==> config.mk <==
export PLATFORM = asap7
export DESIGN_NAME = if_stage
export DESIGN_NICKNAME = d
export VERILOG_FILES = /design/src/rtl/if_stage.sv
export SDC_FILE = /design/constraint.sdc
export NUM_CORES = 1
export LEC_CHECK = 0
export ABC_CLOCK_PERIOD_IN_PS = 425
export BUFFER_PORTS_ARGS = -buffer_cell BUFx2_ASAP7_75t_R
export CAP_MARGIN = 40
export CELL_PAD_IN_SITES_DETAIL_PLACEMENT = 1
export CELL_PAD_IN_SITES_GLOBAL_PLACEMENT = 2
export CORE_MARGIN = 1.5
export CORE_UTILIZATION = 35
export CORNER = BC
export DETAILED_ROUTE_END_ITERATION = 6
export GPL_TIMING_DRIVEN = 0
export PLACE_DENSITY_LB_ADDON = 0.1
export SKIP_CTS_REPAIR_TIMING = 1
export SYNTH_ARGS = -nofsm -noshare
export SYNTH_HDL_FRONTEND = slang
export SYNTH_SLANG_ARGS = --single-unit
==> constraint.sdc <==
# times in ps, capacitances in fF
create_clock -name clk -period 425 [get_ports clk]
set_input_delay 21.25 -clock clk [delete_from_list [all_inputs] [get_ports clk]]
set_output_delay 21.25 -clock clk [all_outputs]
set_load 1 [all_outputs]
==> src/rtl/if_stage.sv <==
// if_stage: RV64 instruction fetch, one outstanding imem read.
// Owns the fetch PC, feeds {inst, pc} to decode via valid/ready.
//
// Ports:
//   clk, rst               core clock, sync active-high reset
//   imem_req_valid/ready   read request handshake
//   imem_req_addr          8-byte aligned read address
//   imem_resp_valid/data   read response (one per accepted req)
//   redirect_valid/pc      control-flow redirect from EXE
//   id_valid/ready         decode handshake
//   id_inst, id_pc         fetched instruction and its address
module if_stage #(
  parameter logic [63:0] RESET_PC = 64'h0000_0000_8000_0000
) (
  input  logic        clk,
  input  logic        rst,
  output logic        imem_req_valid,
  input  logic        imem_req_ready,
  output logic [63:0] imem_req_addr,
  input  logic        imem_resp_valid,
  input  logic [63:0] imem_resp_data,
  input  logic        redirect_valid,
  input  logic [63:0] redirect_pc,
  output logic        id_valid,
  input  logic        id_ready,
  output logic [31:0] id_inst,
  output logic [63:0] id_pc
);

  typedef enum logic {
    S_REQ,
    S_WAIT
  } state_t;

  state_t      state;
  logic [63:0] pc;
  logic        drop;

  logic        req_fire;
  logic        id_fire;
  logic        unused_redir;

  // Only issue when the output buffer is empty or draining,
  // so a landing response can never overflow it.
  assign imem_req_valid = !rst
                       && (state == S_REQ)
                       && !redirect_valid
                       && (!id_valid || id_ready);

  assign imem_req_addr = {pc[63:3], 3'b000};
  assign req_fire      = imem_req_valid && imem_req_ready;
  assign id_fire       = id_valid && id_ready;
  assign unused_redir  = ^redirect_pc[1:0];

  always_ff @(posedge clk) begin
    if (rst) begin
      pc       <= RESET_PC;
      state    <= S_REQ;
      drop     <= 1'b0;
      id_valid <= 1'b0;
      id_inst  <= 32'h0;
      id_pc    <= 64'h0;
    end else begin
      if (id_fire) begin
        id_valid <= 1'b0;
      end

      if (redirect_valid) begin
        pc       <= {redirect_pc[63:2], 2'b00};
        id_valid <= 1'b0;
        if (state == S_WAIT) begin
          // A response this cycle is the stale one: consume it now.
          if (imem_resp_valid) begin
            drop  <= 1'b0;
            state <= S_REQ;
          end else begin
            drop <= 1'b1;
          end
        end
      end else begin
        unique case (state)
          S_REQ: begin
            if (req_fire) begin
              state <= S_WAIT;
            end
          end
          S_WAIT: begin
            if (imem_resp_valid) begin
              state <= S_REQ;
              if (drop) begin
                drop <= 1'b0;
              end else begin
                id_inst  <= pc[2] ? imem_resp_data[63:32]
                                  : imem_resp_data[31:0];
                id_pc    <= pc;
                id_valid <= 1'b1;
                pc       <= pc + 64'd4;
              end
            end
          end
          default: state <= S_REQ;
        endcase
      end
    end
  end

endmodule

==> results of run 1 <==
==> final timing paths <==
check,endpoint,slack [ps],from,cells past startpoint
setup / recovery,pc[59],162,pc[11],6
hold / removal,pc[17],2,redirect_pc[17],5
setup reg to reg,pc[59],162,pc[11],6
hold reg to reg,id_pc[19],41,id_pc[19],1
==> power by group <==
group / leakage (µW) / internal (µW) / switching (µW)
logic: 0.0844 / 136 / 109
clock network: 0.00617 / 405 / 248
registers: 0.0260 / 588 / 23.7
total: 0.117 / 1130 / 381
==> cell families (layout without fill, tap and decap cells) <==
family / after synthesis / in the layout / share of synthesized area, %
buffers and inverters: 329 / 783 / 14.2
other: 1 / 5 / 0.0323
XOR/XNOR: 12 / 12 / 1.42
flip-flops: 159 / 159 / 34.2
AND/OR/NAND/NOR: 418 / 418 / 29.3
AO/OA/AOI/OAI: 254 / 254 / 20.9
==> sequential cells by signal, summed over array words and instances (netlist names) <==
| signal | cells |
|---|---|
| id_inst | 32 |
| drop | 1 |
| id_pc | 62 |
| id_valid | 1 |
| state | 1 |
| pc | 62 |
==> routing by layer <==
layer	up-vias	routed length, µm	GRT usage, %
M1	4863	-	-
M2	6952	2130	27.2
M3	781	2350	22.3
M4	172	508	4.01
M5	0	198	3.41
M6	0	0	0
M7	-	0	0
==> worst max-delay path, delay by kind of cell (launching register included) <==
kind | cells | cell delay, ps
simple gates | 5 | 180
buf+inv | 1 | 19
flops | 1 | 55
==> final cells by class <==
type | instances | area, µm²
Clock buffer | 26 | 5.93
Tie cell | 5 | 0.219
Buffer | 154 | 11.5
Inverter | 175 | 7.65
Multi-Input combinational cell | 684 | 69.9
Sequential cell | 159 | 46.4
Tap cell | 144 | 4.20
Timing Repair Buffer | 422 | 30.8
Fill cell | 2843 | 205
Clock inverter | 6 | 0.758
==> through the flow <==
step / instances / setup WS (ps) / hold slack (ps) / area (µm²) / power [µW]
4_1_cts: 1641 / 166 / -32.3 / 167 / 1490
3_5_place_dp: 1609 / 165 / 38.0 / 161 / 848
5_1_grt: 1775 / 160 / 0.335 / 177 / 1550
6_report: 1775 / 162 / 1.53 / 177 / 1510
2_1_floorplan: 1177 / 189 / 24.2 / 136 / 768
3_3_place_gp: 1609 / 165 / 37.9 / 161 / 847
==> synth_stat cells, types with 5 or more instances <==
cell type             instances  share of area [%]
OR4x2_ASAP7_75t_R             5               0.43
AND2x2_ASAP7_75t_R           61                3.9
AO21x1_ASAP7_75t_R           60                3.9
OR3x1_ASAP7_75t_R            48                3.1
OA21x2_ASAP7_75t_R           28                2.1
OAI21x1_ASAP7_75t_R          10               0.86
AO221x1_ASAP7_75t_R          10                1.1
AND3x1_ASAP7_75t_R           32                2.1
AND4x1_ASAP7_75t_R            9               0.68
NOR3x1_ASAP7_75t_R            8               0.95
OR4x1_ASAP7_75t_R            78                5.9
NOR2x1_ASAP7_75t_R           37                2.4
OA211x2_ASAP7_75t_R         100                8.6
NAND2x1_ASAP7_75t_R          56                3.6
OR5x1_ASAP7_75t_R            25                2.2
AOI21x1_ASAP7_75t_R          20                1.7
BUFx2_ASAP7_75t_R           148                8.0
XNOR2x2_ASAP7_75t_R          12                1.4
DFFHQNx1_ASAP7_75t_R        159                 34
OR2x2_ASAP7_75t_R            49                3.2
AO32x1_ASAP7_75t_R           13                1.1
INVx1_ASAP7_75t_R           175                5.7
==> reports/metrics.csv, run 1 <==
metric;value;unit
# rows;72;
routed vias;12800;
placer congestion estimate;0.586;
# setup viols final;0;
die area;514;µm²
half-perimeter wire length of the detailed placement result;4.01;mm
number of vias per cell after detailed routing;7.19;
Post-Route Skew;5.03;ps
biggest fanout along the worst timing path;10;
total global-route track usage;11.6;%
crit-path max cell delay;55;ps
required time reported for the critical path endpoint;485;ps
floorplan core area;382;µm²
end-of-flow core utilization;46.4;%
Worst setup SP type;register;
Die Y-Extent;22.7;µm
TritonCTS clock tree;done;
overflow left after global routing;0;
DRC;0;
WL final;5.19;mm
layout-stage area growth over the synthesis result;30.9;%
maximum number of pins on one net before global-route repair;17;
actual slew at the worst max-slew pin;67.9;ps
Tmin final;263;ps
flip-flop cell with the highest count after synthesis;DFFHQNx1_ASAP7_75t_R;
starting utilization of the core area;35.4;%
first-pass GRT wire length;7.16;mm
Setup Crit Path Kind;reg2reg;
final period utilization;62.0;%
net count of the finished layout;1752;
Cell variety after synth;36;
drt first pass iters;4;
synth warn;1;
final-layout setup total negative slack;0;ps
number of standard cells after synthesis;1173;
clk sink count;159;
max-slew violation count;0;
worst-case clock buffer depth;2;
number of max-cap violations;0;
VDD IR-drop max;2.98;mV
Clock transition at path regs;14;ps
ordered cell list for the critical path;OR4x2 -> OR4x1 -> BUFx6f -> OR5x1 -> AND2x2 -> OR3x2;
number of buffers added by the clock tree synthesis step;17;
number of buffer cells added on primary ports;288;
setup repair after global routing missed its margin;false;
type of element capturing the critical path;register;
fraction of the yosys area taken by sequential cells;34.2;%
hold crit path type;in2reg;
synthesized area per cell;0.115;µm²
routed length per instance;2.92;µm
clock root buffer master;BUFx4_ASAP7_75t_R;
total I/O pin count;296;
leading cell type in the layout, fill and taps excluded;BUFx2_ASAP7_75t_R;
flop and latch count out of synthesis;159;
via count of the first global-routing pass;11400;
most frequent cells in the layout;BUFx2_ASAP7_75t_R (570), INVx1_ASAP7_75t_R (175), DFFHQNx1_ASAP7_75t_R (159), OA211x2_ASAP7_75t_R (100), OR4x1_ASAP7_75t_R (78);
worst-case headroom to the max-slew limit;78.8;%
iteration-0 DRC count of the detailed router;172;
worst-path cell with the longest stage delay;DFFHQNx1_ASAP7_75t_R;
number of nets still failing antenna checks after routing;0;
horizontal die dimension;22.7;µm
async set-reset flop share out of synthesis;0;%
max frequency;3.80;GHz
source-to-sink clock delay at the later pin of the worst-skew pair;66;ps
post-synthesis instance area;135;µm²
number of endpoints with negative hold slack in the final report;0;
maximum level of the CTS H-tree;4;
fraction of final layout cells sized beyond drive strength 1;53.3;%
Leakage;0.117;µW
power density over cell area;8520;mW/mm²
worst path arrival time;324;ps
outcome;finished clean;
number of diodes;0;
(Power assumes the default switching activity.)
==> run 2: changes to the inputs <==
--- a/config.mk
+++ b/config.mk
@@ -5,13 +5,13 @@
 export SDC_FILE = /design/constraint.sdc
 export NUM_CORES = 1
 export LEC_CHECK = 0
-export ABC_CLOCK_PERIOD_IN_PS = 425
+export ABC_CLOCK_PERIOD_IN_PS = 250
 export BUFFER_PORTS_ARGS = -buffer_cell BUFx2_ASAP7_75t_R
 export CAP_MARGIN = 40
 export CELL_PAD_IN_SITES_DETAIL_PLACEMENT = 1
 export CELL_PAD_IN_SITES_GLOBAL_PLACEMENT = 2
 export CORE_MARGIN = 1.5
-export CORE_UTILIZATION = 35
+export CORE_UTILIZATION = 33
 export CORNER = BC
 export DETAILED_ROUTE_END_ITERATION = 6
 export GPL_TIMING_DRIVEN = 0
==> constraint.sdc (replaced) <==
# times in ps, capacitances in fF
create_clock -name clk -period 250 [get_ports clk]
set_input_delay 12.5 -clock clk [delete_from_list [all_inputs] [get_ports clk]]
set_output_delay 12.5 -clock clk [all_outputs]
set_load 1 [all_outputs]
==> run 2 against run 1 <==
Compared with the run above:
- sequential power grew 70%
- combinational power grew 84%
- wire length grew 2.8%
- clock power grew 33%
- critical path depth grew 1
- hold slack gained 2.5 ps
- maximum frequency grew 6.7%
- final area grew 3.2%
- register-to-register slack lost 160 ps
- largest power group is now sequential cells
- highest routed layer unchanged
- count of clock-buffer cells in the layout shrank 2
==> reports/metrics.csv, run 2 (synthesized netlist as in run 1, its figures left out) <==
metric;value;unit;change
DRT M2 WL;2.28;mm;+7.1%
maximum level of the CTS H-tree;4;;unchanged
Tmin final;247;ps;-16.6 ps
max frequency;4.05;GHz;+6.7%
leading cell type in the layout, fill and taps excluded;BUFx2_ASAP7_75t_R;;
routed vias;13500;;+5.5%
first-pass GRT wire length;7.29;mm;+1.8%
total global-route track usage;11.3;%;-0.38 points
layout-stage area growth over the synthesis result;35.1;%;
routed length per instance;2.85;µm;-2.6%
number of buffer cells added on primary ports;288;;unchanged
# setup viols final;0;;unchanged
Setup Crit Path Kind;reg2reg;;
biggest fanout along the worst timing path;10;;unchanged
# rows;74;;+2.8%
hold crit path type;in2reg;;
outcome;finished clean;;
max-slew violation count;0;;unchanged
number of nets still failing antenna checks after routing;0;;unchanged
placer congestion estimate;0.578;;-1.4%
source-to-sink clock delay at the later pin of the worst-skew pair;65;ps;about the same
required time reported for the critical path endpoint;310;ps;-176 ps
type of element capturing the critical path;register;;
via count of the first global-routing pass;11400;;-0.25%
DRC;0;;unchanged
overflow left after global routing;0;;unchanged
Post-Route Skew;5.31;ps;+0.275 ps
worst-case clock buffer depth;2;;unchanged
Worst setup SP type;register;;
half-perimeter wire length of the detailed placement result;4.05;mm;+1.1%
Clock transition at path regs;14;ps;about the same
M4 wire length;457;µm;-10%
Leakage;0.121;µW;+3.7%
uppermost layer routed;M5;;
starting utilization of the core area;33.6;%;-1.9 points
final period utilization;98.8;%;+37 points
WL final;5.33;mm;+2.8%
net count of the finished layout;1850;;+5.6%
number of vias per cell after detailed routing;7.19;;about the same
Die Y-Extent;23.3;µm;+2.6%
die area;541;µm²;+5.2%
worst path arrival time;307;ps;-17 ps
worst-case headroom to the max-slew limit;80.6;%;+1.9 points
end-of-flow core utilization;45.3;%;-1.1 points
TritonCTS clock tree;done;;
worst r2r path cells;7;;+1
final-layout setup total negative slack;0;ps;unchanged
Routed M3 length;2.41;mm;+2.8%
number of buffers added by the clock tree synthesis step;17;;unchanged
largest registers;id_pc (62), pc (62), id_inst (32);;
fraction of final layout cells sized beyond drive strength 1;56.3;%;+3.1 points
number of diodes;0;;unchanged
VDD IR-drop max;4.55;mV;+53%
number of max-cap violations;0;;unchanged
floorplan core area;404;µm²;+5.6%
iteration-0 DRC count of the detailed router;227;;+32%
clock root buffer master;BUFx4_ASAP7_75t_R;;
cell count of the worst hold path;5;;unchanged
number of endpoints with negative hold slack in the final report;0;;unchanged
horizontal die dimension;23.3;µm;+2.6%
clk sink count;159;;unchanged
total I/O pin count;296;;unchanged
hold slack final;4.05;ps;+2.52 ps
most frequent cells in the layout;BUFx2_ASAP7_75t_R (654), INVx1_ASAP7_75t_R (175), DFFHQNx1_ASAP7_75t_R (153), OA211x2_ASAP7_75t_R (100), OR4x1_ASAP7_75t_R (77);;
maximum number of pins on one net before global-route repair;17;;unchanged
actual slew at the worst max-slew pin;62.0;ps;-5.95 ps
power density over cell area;12900;mW/mm²;+52%
drt first pass iters;3;;-1
## run 2: worst max-delay path, stage by stage, from the launching register on
cell and delay, ps:
DFFHQNx1_ASAP7_75t_R 38, BUFx6f_ASAP7_75t_R 18, OR5x2_ASAP7_75t_R 45, OR4x1_ASAP7_75t_R 34
BUFx6f_ASAP7_75t_R 18, OR5x2_ASAP7_75t_R 44, AND2x2_ASAP7_75t_R 20, OR3x2_ASAP7_75t_R 23
## run 2: per-layer routing
layer,vias to the layer above,global-route usage [%]
M2,7493,26.7
M4,180,4.18
M5,0,3.01
M1,5055,-
M6,0,0
M7,-,0
M3,746,21.2
## run 2: final cells by class
type / instances / area [µm²]
tap: 148 / 4.32
inverter: 175 / 7.65
clock buffer: 24 / 4.37
clock inverter: 4 / 0.321
buffer: 153 / 11.5
tie: 5 / 0.219
sequential: 159 / 46.5
fill: 3016 / 221
multi-input combinational: 684 / 69.9
timing repair buffer: 521 / 38.2
## run 2: through the flow
stage	std cells	worst slack, ps	total power [µW]	area (µm²)
after floorplan	1177	14.3	1310	136
after global placement	1613	-10.5	1440	161
after detailed placement	1613	-10.5	1440	161
after CTS	1641	-9.23	2290	166
after global routing	1873	-0.887	2420	183
final	1873	3.11	2360	183
## run 2: worst paths after layout
| path | from | to | slack [ps] |
|---|---|---|---|
| setup / recovery | pc[2] | pc[59] | 3 |
| setup reg to reg | pc[2] | pc[59] | 3 |
| hold / removal | redirect_pc[58] | pc[58] | 4 |
| hold reg to reg | id_pc[19] | id_pc[19] | 41 |
## run 2: where the power goes
| part | internal (µW) | total, µW | switching, µW | leakage (µW) |
|---|---|---|---|---|
| sequential | 1000 | 1040 | 39.1 | 0.0262 |
| combinational | 256 | 452 | 196 | 0.0904 |
| clock | 484 | 868 | 384 | 0.00428 |
| total | 1740 | 2360 | 620 | 0.121 |
==> run 3: changes to the inputs <==
==> constraint.sdc (replaced) <==
# times in ps, capacitances in fF
create_clock -name clk -period 250 [get_ports clk]
set_input_delay 62.5 -clock clk [delete_from_list [all_inputs] [get_ports clk]]
set_output_delay 62.5 -clock clk [all_outputs]
set_load 1 [all_outputs]
==> run 3 against run 2 <==
Compared with the run above:
- via count decreased by 7.4%
- clock power about the same
- final area decreased by 8.7%
- first-iteration DRC count increased by 8.8%
- total power decreased by 3.3%
- flip-flop and latch count unchanged
- wire length decreased by 2.5%
- clock skew decreased by 0.45 ps
- critical path type unchanged
- highest routed layer unchanged
==> reports/metrics.csv, run 3 (synthesized netlist as in run 1, its figures left out) <==
metric;value;unit;change
outcome;finished clean;;
placer congestion estimate;0.578;;unchanged
leading cell type in the layout, fill and taps excluded;BUFx2_ASAP7_75t_R;;
fraction of final layout cells sized beyond drive strength 1;50.0;%;-6.3 points
DRC;0;;unchanged
worst path arrival time;306;ps;about the same
Tmin final;246;ps;-0.785 ps
most frequent cells in the layout;BUFx2_ASAP7_75t_R (432), INVx1_ASAP7_75t_R (175), DFFHQNx1_ASAP7_75t_R (153), OA211x2_ASAP7_75t_R (100), OR4x1_ASAP7_75t_R (77);;
worst-case headroom to the max-slew limit;80.5;%;-0.14 points
design internal power;1690;µW;-3.2%
final period utilization;98.4;%;-0.31 points
final-layout setup total negative slack;0;ps;unchanged
placed cells;1613;;unchanged
Leakage;0.111;µW;-8.1%
hold crit path type;in2reg;;
critical path startpoint;pc[15];;
number of nets still failing antenna checks after routing;0;;unchanged
Clock transition at path regs;15;ps;about the same
Post-Route Skew;4.85;ps;-0.454 ps
Setup Crit Path Kind;reg2reg;;
worst r2r path cells;6;;-1
source of the worst hold timing path;redirect_pc[9];;
# setup viols final;0;;unchanged
routed length per instance;3.14;µm;+10%
maximum number of pins on one net before global-route repair;17;;unchanged
worst-case clock buffer depth;2;;unchanged
crit-path max cell delay;53;ps;+8 ps
r2r setup slk;4;ps;about the same
WL final;5.20;mm;-2.5%
Worst setup SP type;register;;
switching power total;598;µW;-3.5%
number of buffers added by the clock tree synthesis step;17;;unchanged
ordered cell list for the critical path;OR4x2 -> OR3x2 -> OR4x2 -> BUFx4f -> OA211x2 -> AO221x1;;
maximum level of the CTS H-tree;4;;unchanged
number of vias per cell after detailed routing;7.55;;+5.0%
Hold EP;pc[9];;
required time reported for the critical path endpoint;309;ps;about the same
clk sink count;159;;unchanged
hold slack final;13.9;ps;+9.85 ps
actual slew at the worst max-slew pin;62.4;ps;+0.447 ps
total global-route track usage;11.3;%;unchanged
launch instance of the worst register-to-register path;pc[15];;
type of element capturing the critical path;register;;
first-pass GRT wire length;7.29;mm;unchanged
Switching Fraction;26.2;%;-0.049 points
iteration-0 DRC count of the detailed router;247;;+8.8%
number of max-cap violations;0;;unchanged
number of buffer cells added on primary ports;288;;unchanged
die area;541;µm²;unchanged
max frequency;4.06;GHz;+0.32%
routed vias;12500;;-7.4%
horizontal die dimension;23.3;µm;unchanged
total I/O pin count;296;;unchanged
source-to-sink clock delay at the later pin of the worst-skew pair;65;ps;about the same
worst-path cell with the longest stage delay;DFFHQNx2_ASAP7_75t_R;;
biggest fanout along the worst timing path;9;;-1
# rows;74;;unchanged
starting utilization of the core area;33.6;%;unchanged
Die Y-Extent;23.3;µm;unchanged
clock root buffer master;BUFx4_ASAP7_75t_R;;
cell count of the worst hold path;3;;-2
part of the power in the clock network;38.0;%;+1.2 points
largest registers;id_pc (62), pc (62), id_inst (32);;
max-slew violation count;0;;unchanged
VDD IR-drop max;4.52;mV;-0.65%
number of endpoints with negative hold slack in the final report;0;;unchanged
register share of total power;45.5;%;+1.4 points
overflow left after global routing;0;;unchanged
Combinational Power Share;16.5;%;-2.7 points
via count of the first global-routing pass;11400;;unchanged
number of diodes;0;;unchanged
TritonCTS clock tree;done;;
drt first pass iters;4;;+1
half-perimeter wire length of the detailed placement result;4.05;mm;unchanged
power density over cell area;13700;mW/mm²;+5.9%
floorplan core area;404;µm²;unchanged
reg2reg end;pc[52];;
layout-stage area growth over the synthesis result;23.3;%;
Worst path most repeated cell;OR4x2_ASAP7_75t_R;;
net count of the finished layout;1630;;-12%
final std cells w/o fill;1653;;-12%
## run 3: final cells by class
class | instances | area (µm²)
plain buffers | 153 | 11.6
clock buffers | 24 | 4.37
clock inverters | 4 | 0.321
fillers | 2814 | 236
inverters | 175 | 7.65
multi-input cells | 684 | 70.0
flip-flops and latches | 159 | 46.5
well taps | 148 | 4.32
tie cells | 5 | 0.219
repair buffers | 301 | 22.2
## run 3: per-stage QoR
| stage | setup slack, ps | area, µm² | power, µW | util, % |
|---|---|---|---|---|
| after floorplan | 14.3 | 136 | 1310 | - |
| after global placement | -37.4 | 161 | 1440 | 39.9 |
| after detailed placement | -36.9 | 161 | 1440 | 39.9 |
| after CTS | -16.9 | 166 | 2290 | 41.0 |
| after global routing | -0.830 | 167 | 2340 | 41.4 |
| final | 3.89 | 167 | 2280 | 41.4 |
## run 3: power groups by stage
stage                     Sequential [µW]  Combinational [µW]  Clock [µW]
after floorplan                      1060                 244           0
after global placement               1070                 371           0
after detailed placement             1070                 372           0
after CTS                            1040                 373         879
after global routing                 1040                 395         906
final                                1040                 377         867
## run 3: metal layers
| layer | global-route usage [%] | routed length [µm] |
|---|---|---|
| M2 | 26.7 | 2190 |
| M3 | 21.2 | 2300 |
| M4 | 4.18 | 516 |
| M5 | 3.01 | 197 |
| M6 | 0 | 0 |
| M7 | 0 | 0 |
## run 3: critical path, delay by kind of cell, from the launching register on
| kind | cells | cell delay, ps |
|---|---|---|
| flip-flops | 1 | 53 |
| AND/OR/NAND/NOR | 3 | 116 |
| buffers and inverters | 1 | 19 |
| AO/OA/AOI/OAI | 2 | 46 |
## run 3: how the worst max path moves through the flow
stage,endpoint,depth (start not counted)
finish,pc[52],6
global route,pc[59],7
CTS,imem_req_valid,6
detailed placement,id_pc[43],8
global placement,id_pc[49],8
floorplan,pc[59],6
